$ cat config.mk
export PLATFORM = ihp-sg13g2
export DESIGN_NAME = p2s_scheduler_flat
export DESIGN_NICKNAME = d
export VERILOG_FILES = /design/src/rtl/p2s_if.sv /design/src/rtl/p2s_scheduler.sv /design/src/flat_wrapper.sv
export SDC_FILE = /design/constraint.sdc
export NUM_CORES = 1
export LEC_CHECK = 0
export ABC_AREA = 0
export BUFFER_PORTS_ARGS = -buffer_cell sg13g2_buf_2
export CAP_MARGIN = 20
export CORE_MARGIN = 35
export CORE_UTILIZATION = 40
export DETAILED_ROUTE_END_ITERATION = 10
export HOLD_SLACK_MARGIN = 0.08
export MAX_ROUTING_LAYER = Metal4
export SETUP_SLACK_MARGIN = 0.4
export SYNTH_ARGS = -nofsm -noshare
export SYNTH_HDL_FRONTEND = slang
export SYNTH_SLANG_ARGS = --single-unit
$ cat constraint.sdc
create_clock -name clk -period 1.3 [get_ports clk]
set_input_delay 0.26 -clock clk [delete_from_list [all_inputs] [get_ports clk]]
set_output_delay 0.26 -clock clk [all_outputs]
set_load 0.01 [all_outputs]
$ cat src/rtl/p2s_if.sv
// Handshake bundle between the three filter channels, the RPi CS line and
// the parallel_2_serial consumer. The timeout pulse exists only with P2S_SCHED_TIMEOUT_EN.
interface p2s_if;
  logic [15:0] ch0_data;
  logic [15:0] ch1_data;
  logic [15:0] ch2_data;
  logic [2:0]  ch_valid;
  logic        rpi_cs;
  logic        overrun_clr;
  logic [15:0] filtered_data;
  logic        filter_done;
  logic [1:0]  ch_sel;
  logic        busy;
  logic [2:0]  overrun;
`ifdef P2S_SCHED_TIMEOUT_EN
  logic        timeout;

  modport master (
    output ch0_data, ch1_data, ch2_data, ch_valid, rpi_cs, overrun_clr,
    input  filtered_data, filter_done, ch_sel, busy, overrun, timeout
  );
  modport slave (
    input  ch0_data, ch1_data, ch2_data, ch_valid, rpi_cs, overrun_clr,
    output filtered_data, filter_done, ch_sel, busy, overrun, timeout
  );
`else
  modport master (
    output ch0_data, ch1_data, ch2_data, ch_valid, rpi_cs, overrun_clr,
    input  filtered_data, filter_done, ch_sel, busy, overrun
  );
  modport slave (
    input  ch0_data, ch1_data, ch2_data, ch_valid, rpi_cs, overrun_clr,
    output filtered_data, filter_done, ch_sel, busy, overrun
  );
`endif
endinterface

$ cat src/rtl/p2s_scheduler.sv
// Round-robin scheduler feeding three axis filter words to an RPi-clocked SPI shifter.
// Optional watchdog enabled by defining P2S_SCHED_TIMEOUT_EN.
module p2s_scheduler #(
  parameter int SYNC_STAGES    = 2,
  parameter int TIMEOUT_CYCLES = 4096
) (
  input logic  clk,
  input logic  rst,
  p2s_if.slave bus
);
  localparam int NUM_CH = 3;

  typedef enum logic [1:0] {IDLE, ARMED, SHIFTING} state_e;

  state_e                       state_q, state_d;
  logic [NUM_CH-1:0]            flag_q, flag_d;
  logic [NUM_CH-1:0][15:0]      pend_q, pend_d;
  logic [NUM_CH-1:0]            overrun_q, overrun_d;
  logic [NUM_CH-1:0]            ovr_evt;
  logic [15:0]                  data_q, data_d;
  logic [1:0]                   sel_q, sel_d;
  logic [1:0]                   last_q, last_d;
  logic                         fd_q, fd_d;
  logic                         busy_q, busy_d;
  logic [SYNC_STAGES:0]         cs_pipe_q, cs_pipe_d;
  logic [SYNC_STAGES:0]         vld_pipe_q, vld_pipe_d;
  logic [NUM_CH-1:0][15:0]      ch_in;
  logic                         cs_fall, cs_rise, cs_real;
  logic                         grant;
  logic [1:0]                   gnt_idx;

  assign ch_in = {bus.ch2_data, bus.ch1_data, bus.ch0_data};

  // vld_pipe marks when every CS flop holds a real sample, so the reset-time
  // ones draining out of the chain never look like a falling edge.
  assign cs_pipe_d  = {cs_pipe_q[SYNC_STAGES-1:0], bus.rpi_cs};
  assign vld_pipe_d = {vld_pipe_q[SYNC_STAGES-1:0], 1'b1};
  assign cs_real    = vld_pipe_q[SYNC_STAGES];
  assign cs_fall    = cs_real &  cs_pipe_q[SYNC_STAGES] & ~cs_pipe_q[SYNC_STAGES-1];
  assign cs_rise    = cs_real & ~cs_pipe_q[SYNC_STAGES] &  cs_pipe_q[SYNC_STAGES-1];

  function automatic logic [1:0] rr_pick(input logic [1:0] last, input int k);
    int c;
    c = (int'(last) + 1 + k) % NUM_CH;
    return 2'(c);
  endfunction

  always_comb begin
    gnt_idx = '0;
    for (int k = NUM_CH - 1; k >= 0; k--)
      if (flag_q[rr_pick(last_q, k)]) gnt_idx = rr_pick(last_q, k);
    grant = (state_q == IDLE) && (|flag_q);
  end

  // A strobe on the edge its channel is granted refills pending without overrun:
  // the old word is leaving, not being lost.
  always_comb begin
    flag_d  = flag_q;
    pend_d  = pend_q;
    ovr_evt = '0;
    for (int i = 0; i < NUM_CH; i++) begin
      if (grant && (gnt_idx == 2'(i))) flag_d[i] = 1'b0;
      if (bus.ch_valid[i]) begin
        ovr_evt[i] = flag_d[i];
        flag_d[i]  = 1'b1;
        pend_d[i]  = ch_in[i];
      end
    end
    overrun_d = (bus.overrun_clr ? '0 : overrun_q) | ovr_evt;
  end

`ifdef P2S_SCHED_TIMEOUT_EN
  localparam int TW = $clog2(TIMEOUT_CYCLES + 1);
  logic [TW-1:0] cnt_q, cnt_d;
  logic          tmo_q, tmo_d;
  assign bus.timeout = tmo_q;
`endif

  always_comb begin
    state_d = state_q;
    data_d  = data_q;
    sel_d   = sel_q;
    last_d  = last_q;
    case (state_q)
      IDLE: if (grant) begin
        data_d  = pend_q[gnt_idx];
        sel_d   = gnt_idx;
        last_d  = gnt_idx;
        state_d = ARMED;
      end
      ARMED:    if (cs_fall) state_d = SHIFTING;
      SHIFTING: if (cs_rise) state_d = IDLE;
      default:  state_d = IDLE;
    endcase
`ifdef P2S_SCHED_TIMEOUT_EN
    cnt_d = '0;
    tmo_d = 1'b0;
    if (state_q != IDLE) begin
      if (cnt_q == TW'(TIMEOUT_CYCLES - 1)) begin
        state_d = IDLE;
        tmo_d   = 1'b1;
      end else begin
        cnt_d = cnt_q + 1'b1;
      end
    end
`endif
    fd_d   = (state_d != IDLE);
    busy_d = (state_d != IDLE);
  end

  always_ff @(posedge clk) begin
    if (rst) begin
      state_q    <= IDLE;
      flag_q     <= '0;
      pend_q     <= '0;
      overrun_q  <= '0;
      data_q     <= '0;
      sel_q      <= '0;
      last_q     <= 2'd2;
      fd_q       <= 1'b0;
      busy_q     <= 1'b0;
      cs_pipe_q  <= '1;
      vld_pipe_q <= '0;
`ifdef P2S_SCHED_TIMEOUT_EN
      cnt_q      <= '0;
      tmo_q      <= 1'b0;
`endif
    end else begin
      state_q    <= state_d;
      flag_q     <= flag_d;
      pend_q     <= pend_d;
      overrun_q  <= overrun_d;
      data_q     <= data_d;
      sel_q      <= sel_d;
      last_q     <= last_d;
      fd_q       <= fd_d;
      busy_q     <= busy_d;
      cs_pipe_q  <= cs_pipe_d;
      vld_pipe_q <= vld_pipe_d;
`ifdef P2S_SCHED_TIMEOUT_EN
      cnt_q      <= cnt_d;
      tmo_q      <= tmo_d;
`endif
    end
  end

  assign bus.filtered_data = data_q;
  assign bus.filter_done   = fd_q;
  assign bus.ch_sel        = sel_q;
  assign bus.busy          = busy_q;
  assign bus.overrun       = overrun_q;
endmodule
$ cat src/flat_wrapper.sv
// flat-port wrapper written by rule: the top's interface ports become plain ports
module p2s_scheduler_flat 
#(
  parameter int SYNC_STAGES    = 2,
  parameter int TIMEOUT_CYCLES = 4096
)
  (clk, rst, bus_ch0_data, bus_ch1_data, bus_ch2_data, bus_ch_valid, bus_rpi_cs, bus_overrun_clr, bus_filtered_data, bus_filter_done, bus_ch_sel, bus_busy, bus_overrun);
  p2s_if bus_i ();
  input logic clk;
  input logic rst;
  input wire logic [$bits(bus_i.ch0_data)-1:0] bus_ch0_data;
  input wire logic [$bits(bus_i.ch1_data)-1:0] bus_ch1_data;
  input wire logic [$bits(bus_i.ch2_data)-1:0] bus_ch2_data;
  input wire logic [$bits(bus_i.ch_valid)-1:0] bus_ch_valid;
  input wire logic [$bits(bus_i.rpi_cs)-1:0] bus_rpi_cs;
  input wire logic [$bits(bus_i.overrun_clr)-1:0] bus_overrun_clr;
  output wire logic [$bits(bus_i.filtered_data)-1:0] bus_filtered_data;
  output wire logic [$bits(bus_i.filter_done)-1:0] bus_filter_done;
  output wire logic [$bits(bus_i.ch_sel)-1:0] bus_ch_sel;
  output wire logic [$bits(bus_i.busy)-1:0] bus_busy;
  output wire logic [$bits(bus_i.overrun)-1:0] bus_overrun;
  assign bus_i.ch0_data = bus_ch0_data;
  assign bus_i.ch1_data = bus_ch1_data;
  assign bus_i.ch2_data = bus_ch2_data;
  assign bus_i.ch_valid = bus_ch_valid;
  assign bus_i.rpi_cs = bus_rpi_cs;
  assign bus_i.overrun_clr = bus_overrun_clr;
  assign bus_filtered_data = bus_i.filtered_data;
  assign bus_filter_done = bus_i.filter_done;
  assign bus_ch_sel = bus_i.ch_sel;
  assign bus_busy = bus_i.busy;
  assign bus_overrun = bus_i.overrun;
  p2s_scheduler #(.SYNC_STAGES(SYNC_STAGES), .TIMEOUT_CYCLES(TIMEOUT_CYCLES)) u_core (.clk(clk), .rst(rst), .bus(bus_i));
endmodule
$ cat ihp-sg13g2_excerpts/config.mk
# From ihp-sg13g2/config.mk (excerpt)
# A value set with ?= is a default, which the design's own settings replace.
export DONT_USE_CELLS += \
sg13g2_lgcp_1 \
sg13g2_sighold \
sg13g2_slgcp_1 \
sg13g2_dfrbp_2
export CORE_MARGIN ?= 17.5
export PLACE_DENSITY ?= 0.65
export MIN_ROUTING_LAYER    ?= Metal2
export MAX_ROUTING_LAYER    ?= Metal5
$ cat ihp-sg13g2_excerpts/tech.lef
# From ihp-sg13g2/lef/sg13g2_tech.lef (excerpt)
LAYER Metal2
  TYPE ROUTING ;
  DIRECTION VERTICAL ;
  PITCH 0.48 ;
  WIDTH 0.20 ;
END Metal2
LAYER Metal3
  TYPE ROUTING ;
  DIRECTION HORIZONTAL ;
  PITCH 0.42 ;
  WIDTH 0.20 ;
END Metal3
LAYER Metal4
  TYPE ROUTING ;
  DIRECTION VERTICAL ;
  PITCH 0.48 ;
  WIDTH 0.20 ;
END Metal4
LAYER Metal5
  TYPE ROUTING ;
  DIRECTION HORIZONTAL ;
  PITCH 0.42 ;
  WIDTH 0.20 ;
END Metal5
# From ihp-sg13g2/lef/sg13g2_stdcell.lef (excerpt)
SITE CoreSite
  CLASS CORE ;
  SIZE 0.48 BY 3.78 ;
END CoreSite
$ cat ihp-sg13g2_excerpts/setRC.tcl
# From ihp-sg13g2/setRC.tcl (excerpt)
# kohm/um and pF/um, for estimates until the routed wires are extracted.
set_layer_rc -layer Metal2 -resistance 2.53519E-03 -capacitance 1.69121E-04
set_layer_rc -layer Metal3 -resistance 1.54329E-03 -capacitance 1.82832E-04
set_layer_rc -layer Metal4 -resistance 6.31424E-04 -capacitance 1.66454E-04
set_layer_rc -layer Metal5 -resistance 6.84051E-04 -capacitance 8.57431E-05
set_wire_rc -signal -resistance 2.07259E-03 -capacitance 1.73072E-04
set_wire_rc -clock -resistance 2.48603E-03 -capacitance 1.44812E-04
$ cat ihp-sg13g2_excerpts/cells.lib
/* Parts of the Liberty data used for synthesis and timing (excerpt, values as in the source).
   Cells: for some kinds of gate, the type with the most instances after synthesis (run 1). It also
   covers part of the worst setup path after layout (run 1). Some of that path's arcs have their
   delay table, in full. Of an arc's conditions, only those that set its delay on the path are kept.
   Everything else is left out. */
/* ihp-sg13g2/lib/sg13g2_stdcell_typ_1p20V_25C.lib */
library (sg13g2_stdcell_typ_1p20V_25C) {
  delay_model : table_lookup;
  capacitive_load_unit (1,pf);
  leakage_power_unit : "1pW";
  time_unit : "1ns";
  voltage_unit : "1V";
  nom_temperature : 25;
  nom_voltage : 1.2;
  operating_conditions (sg13g2_stdcell_typ_1p20V_25C) {
    process : 1;
    temperature : 25;
    voltage : 1.2;
  }
  lu_table_template (TIMING_DELAY_7x7ds1) {
    variable_1 : input_net_transition;
    variable_2 : total_output_net_capacitance;
  }
  cell (sg13g2_a21oi_1) {
    area : 9.072;
    cell_leakage_power : 114.477;
    pin (Y) {
      direction : "output";
      function : "!((A1*A2)+B1)";
      max_capacitance : 0.3;
    }
    pin (A1) {
      direction : "input";
      capacitance : 0.00301392;
      rise_capacitance : 0.00298592;
      fall_capacitance : 0.00304192;
    }
    pin (A2) {
      direction : "input";
      capacitance : 0.00304949;
      rise_capacitance : 0.00309582;
      fall_capacitance : 0.00300316;
    }
    pin (B1) {
      direction : "input";
      capacitance : 0.00287829;
      rise_capacitance : 0.0029488;
      fall_capacitance : 0.00280779;
    }
  }
  cell (sg13g2_buf_1) {
    area : 7.2576;
    cell_leakage_power : 110.317;
    pin (X) {
      direction : "output";
      function : "A";
      max_capacitance : 0.3;
    }
    pin (A) {
      direction : "input";
      capacitance : 0.00226339;
      rise_capacitance : 0.00229273;
      fall_capacitance : 0.00223405;
    }
  }
  cell (sg13g2_dfrbpq_1) {
    area : 48.9888;
    cell_leakage_power : 510.516;
    pin (Q) {
      direction : "output";
      function : "IQ";
      max_capacitance : 0.3;
    }
    pin (CLK) {
      direction : "input";
      capacitance : 0.00276968;
      rise_capacitance : 0.00296935;
      fall_capacitance : 0.00253673;
    }
    pin (D) {
      direction : "input";
      capacitance : 0.00141962;
      rise_capacitance : 0.00140953;
      fall_capacitance : 0.00142972;
    }
    pin (RESET_B) {
      direction : "input";
      capacitance : 0.00508666;
      rise_capacitance : 0.00509659;
      fall_capacitance : 0.00507838;
    }
    ff (IQ,IQN) {
      clear : "RESET_B'";
      clocked_on : "CLK";
      next_state : "D";
    }
  }
  cell (sg13g2_nand2_1) {
    area : 7.2576;
    cell_leakage_power : 81.2456;
    pin (Y) {
      direction : "output";
      function : "!(A*B)";
      max_capacitance : 0.3;
      timing () {
        related_pin : "A";
        timing_sense : negative_unate;
        timing_type : combinational;
        cell_rise (TIMING_DELAY_7x7ds1) {
          index_1 ("0.0186, 0.0966, 0.174, 0.3294, 0.6408, 1.263, 2.5074");
          index_2 ("0.001, 0.0234, 0.039, 0.0648, 0.108, 0.18, 0.3");
          values ( \
            "0.022718, 0.0868603, 0.130096, 0.20142, 0.320847, 0.520133, 0.85146", \
            "0.0437056, 0.129513, 0.174291, 0.246105, 0.365471, 0.565524, 0.89649", \
            "0.0541793, 0.163308, 0.213434, 0.287968, 0.407899, 0.606988, 0.938816", \
            "0.0673349, 0.215685, 0.278617, 0.36541, 0.493274, 0.695091, 1.0268", \
            "0.0822709, 0.29173, 0.37664, 0.49014, 0.644312, 0.865312, 1.20561", \
            "0.0964593, 0.388683, 0.511224, 0.665425, 0.871485, 1.1448, 1.53076", \
            "0.10454, 0.507495, 0.681373, 0.905076, 1.19194, 1.56387, 2.05647" \
          );
        }
      }
    }
    pin (A) {
      direction : "input";
      capacitance : 0.00288593;
      rise_capacitance : 0.00292764;
      fall_capacitance : 0.00284422;
    }
    pin (B) {
      direction : "input";
      capacitance : 0.00297812;
      rise_capacitance : 0.00309603;
      fall_capacitance : 0.0028602;
    }
  }
  cell (sg13g2_o21ai_1) {
    area : 9.072;
    cell_leakage_power : 126.64;
    pin (Y) {
      direction : "output";
      function : "!((A1+A2)*B1)";
      max_capacitance : 0.3;
      timing () {
        related_pin : "B1";
        timing_sense : negative_unate;
        timing_type : combinational;
        when : "(!A1 * A2)";
        cell_fall (TIMING_DELAY_7x7ds1) {
          index_1 ("0.0186, 0.0966, 0.174, 0.3294, 0.6408, 1.263, 2.5074");
          index_2 ("0.001, 0.0234, 0.039, 0.0648, 0.108, 0.18, 0.3");
          values ( \
            "0.0305325, 0.125421, 0.189685, 0.295857, 0.473533, 0.769475, 1.2627", \
            "0.0513187, 0.164905, 0.230136, 0.336448, 0.514298, 0.81075, 1.30396", \
            "0.0623565, 0.198658, 0.268314, 0.376429, 0.554242, 0.850408, 1.34397", \
            "0.0764785, 0.250706, 0.332275, 0.450627, 0.633447, 0.929889, 1.42266", \
            "0.0946925, 0.325776, 0.429484, 0.57201, 0.778373, 1.08925, 1.58432", \
            "0.116567, 0.429012, 0.565673, 0.750947, 1.00547, 1.36629, 1.89842", \
            "0.139551, 0.558188, 0.747135, 0.995308, 1.33004, 1.78661, 2.42144" \
          );
        }
      }
    }
    pin (A1) {
      direction : "input";
      capacitance : 0.00337155;
      rise_capacitance : 0.00346418;
      fall_capacitance : 0.00327892;
    }
    pin (A2) {
      direction : "input";
      capacitance : 0.0033406;
      rise_capacitance : 0.00352754;
      fall_capacitance : 0.00315366;
    }
    pin (B1) {
      direction : "input";
      capacitance : 0.00320963;
      rise_capacitance : 0.00329962;
      fall_capacitance : 0.00311964;
    }
  }
}
## Yosys cells after proc, flatten, opt, wreduce, memory -nomap -nowiden

Cells that the tools add are included.

| operators by class | value |
|---|---|
| add/subtract/negate cells | 3 |
| muxes and demuxes | 26 |
| reductions and logical operators | 9 |
| divide/modulo/power cells | 3 |
| $lt $le $gt $ge | 4 |
| equality and inequality tests | 4 |
| shift-type cells | 0 |
| multipliers | 0 |
| bitwise logic cells | 7 |

Operator list:

| kind | number |
|---|---|
| $mod A32 B3 Y32 const B | 3 |
| $add A32 B2 Y32 const B | 1 |
| $add A32 B3 Y32 const B | 1 |
| $bmux W16 S2 | 1 |
| $mux W16 | 1 |
| $mux W1 | 13 |
| $lt A2 B3 Y1 const B | 4 |
| $mux W2 | 6 |
| $bmux W1 S2 | 3 |
| $pmux W2 S3 | 1 |
| $and A1 B1 Y1 | 4 |
| $eq A2 B1 Y1 const B | 2 |
| $eq A2 B2 Y1 const B | 2 |
| $logic_and A1 B1 Y1 | 4 |
| $logic_not A2 Y1 | 2 |
| $add A2 B1 Y3 const B | 1 |
| $mux W3 | 1 |
| $or A3 B3 Y3 | 1 |
| $reduce_or A3 Y1 | 1 |
| $not A1 Y1 | 2 |
| $reduce_and A2 Y1 | 1 |
| $reduce_bool A2 Y1 | 1 |

| word-level totals | value |
|---|---|
| output and inout bits | 23 |
| bits in registers | 83 |
| bits in latches | 0 |
| memory bits (writable) | 0 |
| bits of input ports | 55 |
| memories | 0 |
| logic and storage cells | 69 |
| ROM bits | 0 |

## Depth between registers and ports, before layout

Gate-level depths: netlist (run 1).

| logic depth | value |
|---|---|
| depth after elaboration | 13 |
| gate-level depth with buffers | 7 |
| gate-level depth less buffers | 5 |

## Least setup slack after synthesis (run 1)

OpenSTA, ideal clock, no wires.

| timing path | value |
|---|---|
| path kind | reg2reg |
| start point | reg u_core.flag_q[2] |
| end point | reg u_core.data_q[10] (netlist: u_core.bus.filtered_data[10]) |
| setup time | 126 ps |
| buffers on the path | 2 |
| setup slack | 232 ps |
| cell stages (with the launch flop) | 8 |
| period minus slack after synthesis | 1068 ps |
| required time | 1174 ps |
| data arrival time | 941 ps |
| cell sequence | dfrbpq_1 -> or2_1 -> a221oi_1 -> buf_8 -> buf_16 -> mux2_1 -> nand2_1 -> o21ai_1 |

| on the way | value |
|---|---|
| word-level cells in the longest chain between the ends | 7 |
| elaborated cells between the ends (all ways) | 14 |
| those cells by class | mux (11); reduce/logical (3) |

Ends and longest elaborated chain:

| element | line | RTL |
|---|---|---|
| start: declaration | p2s_scheduler.sv:16 | `logic [NUM_CH-1:0] flag_q, flag_d;` |
| start signal: assignment | p2s_scheduler.sv:130 | `flag_q <= flag_d;` |
| $bmux W1 S2 | p2s_scheduler.sv:51 | `if (flag_q[rr_pick(last_q, k)]) gnt_idx = rr_pick(last_q, k);` |
| $mux W1 (implied by the code) | p2s_scheduler.sv:51 |  |
| $mux W2 (3 in a row) | p2s_scheduler.sv:51 |  |
| $bmux W16 S2 | p2s_scheduler.sv:86 | `data_d = pend_q[gnt_idx];` |
| $mux W16 (implied by the code) | p2s_scheduler.sv:86 |  |
| end signal: assignment | p2s_scheduler.sv:133 | `data_q <= data_d;` |
| end: declaration | p2s_scheduler.sv:20 | `logic [15:0] data_q, data_d;` |

Several ways; a longest one is shown, not always the timed one. The select of a mux whose other input is x is not followed.
A chain may end at the register's enable or synchronous reset.

## Worst setup path after layout (run 1)

| timing path | value |
|---|---|
| start point | reg u_core.flag_q[0] |
| end point | reg u_core.data_q[9] (netlist: u_core.bus.filtered_data[9]) |

The elaborated chain is that of the path after synthesis.

## Use of the excerpt's cells after synthesis (run 1)

Cells by type:

| cell | number | area (um^2) |
|---|---|---|
| nand2_1 | 99 | 718.5 |
| dfrbpq_1 | 82 | 4017.1 |
| a21oi_1 | 57 | 517.1 |
| o21ai_1 | 22 | 199.6 |
| buf_1 | 22 | 159.7 |
| other types (21) | 101 | 1213.3 |
| total | 383 | 6825.2 |

## Cell delays on the worst setup path of the routed design (run 1)

Loads are pin plus wire capacitance. Wire resistance can move a delay away from a plain table lookup.

| start of the path | value |
|---|---|
| path kind | reg2reg |
| launch clock arrival | 0.3365 ns |

Arcs:

| cell | pins | transitions | input wire delay (ns) | slew at the input (ns) | load (pF) | arc delay (ns) |
|---|---|---|---|---|---|---|
| dfrbpq_2 | CLK to Q | rise to fall | 0.0000 | 0.0353 | 0.0153 | 0.1943 |
| or2_1 | B to X | fall to fall | 0.0000 | 0.0364 | 0.0072 | 0.1114 |
| a221oi_1 | A1 to Y | fall to rise | 0.0001 | 0.0390 | 0.0118 | 0.2106 |
| buf_2 | A to X | rise to rise | 0.0002 | 0.2070 | 0.0197 | 0.1551 |
| buf_8 | A to X | rise to rise | 0.0005 | 0.0558 | 0.0300 | 0.0852 |
| buf_16 | A to X | rise to rise | 0.0003 | 0.0292 | 0.0558 | 0.0716 |
| mux2_1 | S to X | rise to fall | 0.0014 | 0.0275 | 0.0082 | 0.1636 |
| nand2_1 | A to Y | fall to rise | 0.0001 | 0.0485 | 0.0038 | 0.0399 |
| o21ai_1 | B1 to Y | rise to fall | 0.0000 | 0.0379 | 0.0025 | 0.0423 |

| end of the path | value |
|---|---|
| data arrival time | 1.4132 ns |
| required time | 1.5158 ns |
| setup slack | 0.1026 ns |

==> impl_metrics.csv, run 1 <==
group,metric,value,unit
power_and_ir_drop,p_leak,0.494,uW
outcome,status,"finished with violations",
logic_synthesis,synth.mux.area_fraction,0.0444,
timing,whs,0.0939,ns
timing,fin_skew,0.00489,ns
floorplan,die_h,201,um
route,drc_errors,0,
logic_synthesis,ys.warnings.count,1,
logic_synthesis,avgSynthCellArea,17.8,sq um
placement,io_buffer_count,77,
floorplan,num_io_pins,78,
setup_path,cp-start-kind,"flop",
hold_path,whs_endpoint,"u_core.pend_q[0]",
global_route,grt_pass1_wl,21.9,mm
logic_synthesis,ys_seq_elements,82,
setup_path,crit_path_end_kind,"flop",
logic_synthesis,synth_flop_cell,"dfrbpq_1",
clock_tree,tritoncts,"built",
timing,relSlewSlack,0.917,
setup_path,critical_path_class,"flop to flop",
placement,place_inst,550,
power_and_ir_drop,powerDensity,639,mW/mm^2
logic_synthesis,synth_cell_type_count,26,
timing,finalCritPeriodShare,0.921,
clock_tree,clk_pin_slew_worst_paths,0.04,ns
setup_path,worstRegToRegCells,8,
timing,slew_viol_final,0,
route,drtAntennaViolNets,0,
timing,clock.fmax,835,MHz
cells_and_area,drive_gt1_frac,0.232,
route,avgRoutedWirePerCell,24.1,um
timing,timing_hold_violations_final,0,
route,first_pass_iters,4,
clock_tree,h-tree-depth,4,
cells_and_area,n_fill_cell,919,
timing,drv_fanout,1,
outcome,violations,"fanout limit",
floorplan,start_util,0.419,
logic_synthesis,synth_xor_area_frac,0,
route,drt-total-wl,14.7,mm
logic_synthesis,synthCells,383,
route,vias_per_cell,5.10,
cells_and_area,nNetsFinal,655,
setup_path,startpoint,"u_core.flag_q[0]",
global_route,grt_antenna_before_repair,0,
logic_synthesis,synth-compound-area-share,0.129,
cells_and_area,area_growth,35.1,%
floorplan,die_x,201,um
global_route,grt_max_degree,17,
placement,routabilityCongestion,0.642,
cells_and_area,multi_input_area,0.00248,sq mm
floorplan,n_tap_cell,0,
cells_and_area,register_area,0.00405,sq mm
setup_path,path_max_fanout,7,
clock_tree,cts-root-buf,"buf_4",
route,first_iter_violations,151,
logic_synthesis,syn_area,0.00683,sq mm
job,drv_cap,0,
setup_path,reg2reg_to,"u_core.bus.filtered_data[9]",
hold_path,hold_path_depth,3,
global_route,grt_overflow,0,
timing,min_period,1.20,ns
cells_and_area,fin_cells,612,
power_and_ir_drop,vdd_drop_max,0.00837,V
setup_path,reg2reg_slack,0.10,ns
hold_path,hold_class,"input port to flop",
cells_and_area,final_area,0.00922,sq mm
placement,hpwl,11.7,mm
cells_and_area,diodes,0,
timing,grt_setup_unrepaired,"true",
setup_path,crit_arrival,1.41,ns
logic_synthesis,synth-simple-area-share,0.186,
setup_path,crit_required,1.52,ns
floorplan,core_area,0.0163,sq mm
logic_synthesis,synth_comb_area_leader,"simple AND/OR/NAND/NOR gates",
global_route,grt_pass1_vias,3281,
clock_tree,clockBufferDepth,2,
floorplan,fp-row-count,33,
clock_tree,worstSkewPairLatency,0.34,ns
setup_path,r2r-start,"u_core.flag_q[0]",
hold_path,hold_path.startpoint,"bus_ch0_data[0]",
global_route,grt_util_all_layers,0.0679,
timing,setup_viol,0,
logic_synthesis,yosysSeqAreaShare,0.589,
clock_tree,numCtsBuffers,17,
route,num_vias,3122,
floorplan,design.die.area,0.0403,sq mm
clock_tree,cts.sinks,82,
placement,dpl_cell_area,0.00812,sq mm
timing,worst_slew_pin_slew,0.207,ns
report_power, final:
group / total, uW / internal (uW) / switching, uW
combinational: 612 / 328 / 284
clock: 1650 / 960 / 688
sequential: 3630 / 3580 / 56.8
metrics by stage:
stage	setup TNS, ns	util	setup WS (ns)	total power [uW]
2_1_floorplan	0	-	0.254	3980
3_3_place_gp	0	0.499	0.0682	4120
5_1_grt	0	0.566	0.0356	6090
6_report	0	0.566	0.103	5890
4_1_cts	0	0.540	0.194	5830
3_5_place_dp	-0.106	0.499	-0.0255	4140
sequential cells by signal, indices dropped and copies added, names as in the netlist:
register / flops
u_core.pend_q: 48
u_core.bus.filtered_data: 16
u_core.bus.overrun: 3
u_core.cs_pipe_q: 3
u_core.flag_q: 3
u_core.vld_pipe_q: 3
u_core.last_q: 2
u_core.state_q: 2
u_core.bus.ch_sel: 1
u_core.bus.filter_done: 1
metal layers:
metal | routed length (um) | GRT usage
Metal2 | 8130 | 0.120
Metal3 | 6390 | 0.0789
Metal4 | 222 | 0.00143
Metal5 | 0 | -
cells in the mapped netlist, drive strengths merged (6+ instances only):
library cell / n / area share
nand2: 99 / 0.11
dfrbpq: 82 / 0.59
a21oi: 57 / 0.076
buf: 28 / 0.045
nand2b: 23 / 0.031
o21ai: 22 / 0.029
mux2: 16 / 0.044
a22oi: 14 / 0.022
inv: 7 / 0.0056
nand3: 7 / 0.0093
nor2b: 7 / 0.0093
or2: 6 / 0.0080
worst max path at each step:
stage	slack, ns	endpoint
6_report	0.10	u_core.bus.filtered_data[9]
2_1_floorplan	0.25	u_core.bus.filtered_data[10]
4_1_cts	0.19	u_core.bus.filtered_data[9]
5_1_grt	0.04	u_core.bus.filtered_data[7]
3_3_place_gp	0.07	u_core.bus.filtered_data[0]
3_5_place_dp	-0.03	u_core.bus.filtered_data[9]
critical path: stages (launching register included):
cell and delay, ns:
dfrbpq_2 0.19, or2_1 0.11, a221oi_1 0.21, buf_2 0.16
buf_8 0.09, buf_16 0.07, mux2_1 0.16, nand2_1 0.04
o21ai_1 0.04
repair_timing:
| item | 4_1_cts | 5_1_grt |
|---|---|---|
| hold buffers | 1 | 5 |
| endpoints found under the setup margin | 33 | 50 |
| hold endpoints to repair | 1 | 5 |
| setup buffers | 10 | 15 |
| pin swaps | 2 | 6 |
| gates resized for setup | 19 | 31 |
logic make-up after synthesis:
logic type / count (synthesis)
compound gates: 94
buf+inv: 35
flops: 82
mux: 16
other cells: 1
simple gates: 155
cell usage in the layout, fill, tap and decap left out, drive strengths merged:
cell type / count
a221oi: 1
o21ai: 22
and2: 2
a21oi: 57
inv: 21
a22oi: 14
and4: 1
nand2b: 23
tiehi: 82
nand3b: 3
mux2: 16
nor2b: 7
nand3: 7
nor2: 3
dlygate4sd3: 6
or3: 1
or4: 2
nand2: 99
dfrbpq: 82
nor3: 1
buf: 156
or2: 6
cell type report:
type                       count  share of cell area
inverter                       7             0.00413
multi-input combinational    265               0.269
timing repair buffer         145               0.173
tie                           82              0.0645
sequential                    82               0.439
clock buffer                  17              0.0425
clock inverter                14             0.00826
No activity file was read; power rests on OpenSTA's default activity.
==> run 2, diff against run 1 <==
--- a/config.mk
+++ b/config.mk
@@ -9,7 +9,7 @@
 export BUFFER_PORTS_ARGS = -buffer_cell sg13g2_buf_2
 export CAP_MARGIN = 20
 export CORE_MARGIN = 35
-export CORE_UTILIZATION = 40
+export CORE_UTILIZATION = 37
 export DETAILED_ROUTE_END_ITERATION = 10
 export HOLD_SLACK_MARGIN = 0.08
 export MAX_ROUTING_LAYER = Metal4
==> constraint.sdc (replaced) <==
create_clock -name clk -period 1.3 [get_ports clk]
set_input_delay 0.195 -clock clk [delete_from_list [all_inputs] [get_ports clk]]
set_output_delay 0.195 -clock clk [all_outputs]
set_load 0.01 [all_outputs]
==> impl_metrics.csv, run 2 (synthesis results as in run 1) <==
group,metric,value,unit
outcome,status,"finished with violations",
outcome,violations,"fanout limit",
floorplan,start_util,0.381,
timing,timing_hold_violations_final,0,
floorplan,design.die.area,0.0424,sq mm
global_route,grt_util_all_layers,0.0680,
global_route,grt_pass1_wl,23.5,mm
setup_path,cp-start-kind,"flop",
clock_tree,cts-root-buf,"buf_4",
floorplan,die_h,206,um
setup_path,crit_path_end_kind,"flop",
global_route,grt_max_degree,17,
placement,hpwl,11.6,mm
floorplan,n_tap_cell,0,
timing,drv_fanout,1,
timing,grt_setup_unrepaired,"true",
cells_and_area,n_fill_cell,986,
timing,setup_viol,0,
placement,place_inst,552,
clock_tree,worstSkewPairLatency,0.33,ns
route,vias_per_cell,5.14,
global_route,grt_antenna_before_repair,0,
floorplan,die_x,206,um
setup_path,crit_required,1.50,ns
hold_path,hold_class,"input port to flop",
cells_and_area,layout_commonest_cell,"nand2_1",
cells_and_area,largest-register,"u_core.pend_q",
setup_path,crit_arrival,1.37,ns
clock_tree,clockBufferDepth,2,
route,drt-total-wl,15.6,mm
cells_and_area,drive_gt1_frac,0.215,
placement,dpl_cell_area,0.00813,sq mm
placement,routabilityCongestion,0.624,
clock_tree,cts.sinks,82,
timing,clock.fmax,855,MHz
power_and_ir_drop,p_leak,0.568,uW
route,drc_errors,0,
setup_path,path_max_fanout,8,
route,first_pass_iters,4,
power_and_ir_drop,powerDensity,605,mW/mm^2
timing,slew_viol_final,0,
cells_and_area,final_cell_mix,"nand2_1 (93), buf_2 (89), tiehi (82)",
timing,whs,0.0977,ns
floorplan,num_io_pins,78,
global_route,grt_pass1_vias,3585,
cells_and_area,fin_util,0.548,
route,num_vias,3377,
clock_tree,numCtsBuffers,17,
cells_and_area,fin_cells,657,
timing,timing.setup.tns,0,ns
floorplan,core_area,0.0179,sq mm
timing,relSlewSlack,0.925,
setup_path,critical_path_class,"flop to flop",
setup_path,cpPeakStageDelay,0.19,ns
power_and_ir_drop,vdd_drop_max,0.00928,V
job,drv_cap,0,
setup_path,path_buf_inv,2,
cells_and_area,nNetsFinal,700,
global_route,grt_overflow,0,
setup_path,cp_top_family,"buffers and inverters",
setup_path,cp_cell_sequence,"or2_1 > a221oi_1 > buf_4 > buf_8 > mux2_1 > nand2_1 > o21ai_1",
clock_tree,tritoncts,"built",
cells_and_area,area_growth,43.8,%
placement,io_buffer_count,77,
timing,min_period,1.17,ns
timing,fin_skew,0.00334,ns
clock_tree,clk_pin_slew_worst_paths,0.04,ns
timing,worst_slew_pin_slew,0.188,ns
floorplan,fp-row-count,35,
clock_tree,h-tree-depth,4,
setup_path,cp_slowest_cell,"dfrbpq_2",
cells_and_area,final_area,0.00982,sq mm
cells_and_area,diodes,0,
route,drtAntennaViolNets,0,
route,avgRoutedWirePerCell,23.7,um
route,first_iter_violations,177,
timing,finalCritPeriodShare,0.900,
cells_and_area,largest_register_ffs,48,
==> run 2: cell types whose count changed in the layout (fill, tap and decap cells not counted), moves of 5 or more <==
cell	previous run	this run
dlygate4sd3_1	6	54
buf_2	71	89
buf_8	35	23
dfrbpq_1	66	78
dfrbpq_2	16	4
buf_1	47	38
nand2_1	98	93
nand2_2	1	6
==> run 2: final cells by class <==
cell class	count	area, sq um	area share
inverter	7	38.1	0.00388
multi-input combinational	265	2500	0.255
clock buffer	17	392	0.0399
timing repair buffer	190	2190	0.223
sequential	82	4020	0.410
clock inverter	14	76.2	0.00776
tie	82	595	0.0606
==> run 2: what timing repair did <==
action | 4_1_cts | 5_1_grt
cloned | 0 | 0
pin swaps | 9 | 3
endpoints found under the hold margin | 52 | 0
gates resized for setup | 22 | 6
hold buffers | 54 | 0
setup buffers | 16 | 4
setup endpoints to repair | 27 | 28
==> run 2: final timing paths <==
path,startpoint,to,slack (ns),depth (start not counted)
setup reg to reg,u_core.flag_q[0],u_core.bus.filtered_data[9],0.13,7
hold / removal,bus_ch_valid[0],u_core.pend_q[1],0.1,3
hold reg to reg,u_core.vld_pipe_q[1],u_core.vld_pipe_q[2],0.27,1
setup / recovery,u_core.flag_q[0],u_core.bus.filtered_data[9],0.13,7
==> run 2: metal layers <==
| layer | GRT usage | vias to the layer above | wire length, um |
|---|---|---|---|
| Metal5 | - | - | 0 |
| Metal4 | 0.00134 | 0 | 378 |
| Metal3 | 0.0728 | 57 | 6260 |
| Metal1 | - | 1808 | - |
| Metal2 | 0.129 | 1512 | 8940 |
==> run 2: tightest hold or removal path: stages <==
cell,delay (ns)
buf_2,0.09
nand2_1,0.05
a21oi_1,0.05
==> run 2: stage by stage <==
step | setup WS, ns | power [uW]
2_1_floorplan | 0.254 | 3980
3_3_place_gp | 0.112 | 4120
3_5_place_dp | 0.0659 | 4140
4_1_cts | 0.204 | 5950
5_1_grt | 0.0681 | 6150
6_report | 0.130 | 5940
==> run 2: where the power goes <==
| part | internal, uW | switching, uW |
|---|---|---|
| registers | 3570 | 52.1 |
| clock network | 959 | 677 |
| logic | 381 | 305 |
==> run 3, diff against run 2 <==
--- a/config.mk
+++ b/config.mk
@@ -6,11 +6,11 @@
 export NUM_CORES = 1
 export LEC_CHECK = 0
 export ABC_AREA = 0
-export BUFFER_PORTS_ARGS = -buffer_cell sg13g2_buf_2
 export CAP_MARGIN = 20
 export CORE_MARGIN = 35
 export CORE_UTILIZATION = 37
 export DETAILED_ROUTE_END_ITERATION = 10
+export DONT_BUFFER_PORTS = 1
 export HOLD_SLACK_MARGIN = 0.08
 export MAX_ROUTING_LAYER = Metal4
 export SETUP_SLACK_MARGIN = 0.4
==> impl_metrics.csv, run 3 (synthesis results as in run 1) <==
group,metric,value,unit
clock_tree,tritoncts,"built",
power_and_ir_drop,vdd_drop_max,0.0127,V
hold_path,hold_path_depth,1,
global_route,grt_pass1_wl,23.2,mm
setup_path,cp-start-kind,"flop",
setup_path,path_max_fanout,4,
power_and_ir_drop,powerDensity,605,mW/mm^2
setup_path,cpPeakStageDelay,0.27,ns
timing,fin_skew,0.00311,ns
global_route,grt_max_degree,81,
setup_path,crit_path_end_kind,"flop",
cells_and_area,layout_commonest_cell,"dlygate4sd3_1",
timing,worst_slew_pin_slew,0.200,ns
clock_tree,numCtsBuffers,17,
setup_path,crit_arrival,1.36,ns
timing,relSlewSlack,0.920,
floorplan,die_h,206,um
cells_and_area,largest-register,"u_core.pend_q",
setup_path,cp_top_family,"simple AND/OR/NAND/NOR gates",
cells_and_area,largest_register_ffs,48,
setup_path,r2r-start,"u_core.flag_q[0]",
floorplan,num_io_pins,78,
timing,finalCritPeriodShare,0.886,
global_route,grt_antenna_before_repair,0,
timing,timing_hold_violations_final,68,
setup_path,critical_path_class,"flop to flop",
setup_path,cp_slowest_cell,"and4_2",
clock_tree,clk_pin_slew_worst_paths,0.03,ns
floorplan,n_tap_cell,0,
setup_path,worstRegToRegCells,7,
timing,grt_setup_unrepaired,"true",
placement,dpl_cell_area,0.00726,sq mm
clock_tree,cts_hold_repair.buffers,101,
route,drt-total-wl,15.3,mm
timing,timing.setup.tns,0,ns
job,drv_cap,0,
cells_and_area,final_area,0.00979,sq mm
route,first_iter_violations,135,
floorplan,fp-row-count,35,
clock_tree,h-tree-depth,4,
setup_path,path_buf_inv,2,
hold_path,hold_path.startpoint,"rst",
route,first_pass_iters,4,
cells_and_area,drive_gt1_frac,0.106,
cells_and_area,nNetsFinal,649,
route,drtAntennaViolNets,0,
timing,slew_viol_final,0,
cells_and_area,final_cell_mix,"dlygate4sd3_1 (101), nand2_1 (95), tiehi (82)",
timing,setup_viol,0,
route,num_vias,3192,
timing,whs,-0.0783,ns
outcome,status,"finished with violations",
global_route,grt_pass1_vias,3380,
hold_path,hold_class,"input port to flop",
route,drc_errors,0,
cells_and_area,n_fill_cell,975,
floorplan,die_x,206,um
route,avgRoutedWirePerCell,25.3,um
global_route,grt_util_all_layers,0.0668,
cells_and_area,diodes,0,
timing,drv_fanout,1,
outcome,violations,"hold timing, fanout limit",
clock_tree,clockBufferDepth,2,
clock_tree,cts-root-buf,"buf_4",
hold_path,whs_endpoint,"u_core.pend_q[1]",
route,vias_per_cell,5.27,
timing,min_period,1.15,ns
setup_path,cp_cell_sequence,"nor2b_2 > o21ai_1 > and4_2 > buf_2 > buf_8 > a22oi_1 > o21ai_1",
clock_tree,worstSkewPairLatency,0.33,ns
placement,hpwl,10.5,mm
timing,clock.fmax,868,MHz
setup_path,crit_top_cell,"o21ai_1",
setup_path,crit_required,1.51,ns
placement,io_buffer_count,0,
power_and_ir_drop,p_leak,0.580,uW
setup_path,reg2reg_to,"u_core.bus.filtered_data[6]",
floorplan,core_area,0.0179,sq mm
global_route,grt_overflow,0,
clock_tree,cts.sinks,82,
setup_path,reg2reg_slack,0.15,ns
floorplan,start_util,0.381,
floorplan,design.die.area,0.0424,sq mm
placement,routabilityCongestion,0.620,
cells_and_area,area_growth,43.4,%
[run 3: worst max-delay path by stage]
stage	endpoint	cells past startpoint	startpoint	slack, ns
2_1_floorplan	u_core.bus.filtered_data[10]	7	u_core.flag_q[2]	0.25
3_3_place_gp	u_core.bus.filtered_data[10]	7	u_core.flag_q[2]	0.12
3_5_place_dp	u_core.bus.filtered_data[10]	7	u_core.flag_q[2]	0.07
4_1_cts	u_core.bus.overrun[0]	7	u_core.flag_q[2]	0.18
5_1_grt	u_core.bus.filtered_data[6]	7	u_core.flag_q[0]	0.07
6_report	u_core.bus.filtered_data[6]	7	u_core.flag_q[0]	0.15
[run 3: final cells by class]
type / instances / area (sq um) / share of cell area
Clock buffer: 17 / 392 / 0.0400
Tie cell: 82 / 595 / 0.0608
Clock inverter: 14 / 76.2 / 0.00778
Inverter: 7 / 38.1 / 0.00389
Multi-Input combinational cell: 265 / 2490 / 0.254
Sequential cell: 82 / 4020 / 0.411
Timing Repair Buffer: 139 / 2180 / 0.222
[run 3: per-layer routing]
metal   GRT usage  wire length (um)  vias to the layer above  share of wire
Metal5          -                 0                        -              0
Metal4   0.000308               191                        0          0.012
Metal3     0.0692              6110                       43           0.40
Metal1          -                 -                     1705              -
Metal2      0.130              9040                     1444           0.59
[run 3: metrics by stage]
| stage | power [uW] | std cells | hold WS, ns | setup WS [ns] | utilization |
|---|---|---|---|---|---|
| floorplan | 3980 | 464 | 0.246 | 0.254 | - |
| CTS | 5920 | 599 | -0.0372 | 0.178 | 0.541 |
| finish | 5930 | 606 | -0.0783 | 0.148 | 0.547 |
| detailed placement | 4000 | 452 | 0.252 | 0.0728 | 0.406 |
| global route | 6120 | 606 | -0.0435 | 0.0711 | 0.547 |
| global placement | 3990 | 452 | 0.249 | 0.117 | 0.406 |
[run 3: timing repair]
item                                   CTS  global route
gates resized for setup                 30            11
pin swaps                               10             2
setup buffers                           15             7
endpoints found under the hold margin   78            66
setup endpoints to repair               28            28
[run 3: where the power goes]
group          internal, uW  switching [uW]  total (uW)
sequential             3570            74.1        3640
combinational           412             235         647
clock                   960             676        1640
total                  4940             984        5930
[run 3: worst reg2reg max path: cells and delay by family (launching register included)]
family                 cells  stage delay [ns]
DFF                        1             0.19
AOI/OAI and AO/OA          3             0.29
buffers and inverters      2             0.18
and+or+nand+nor            2             0.36
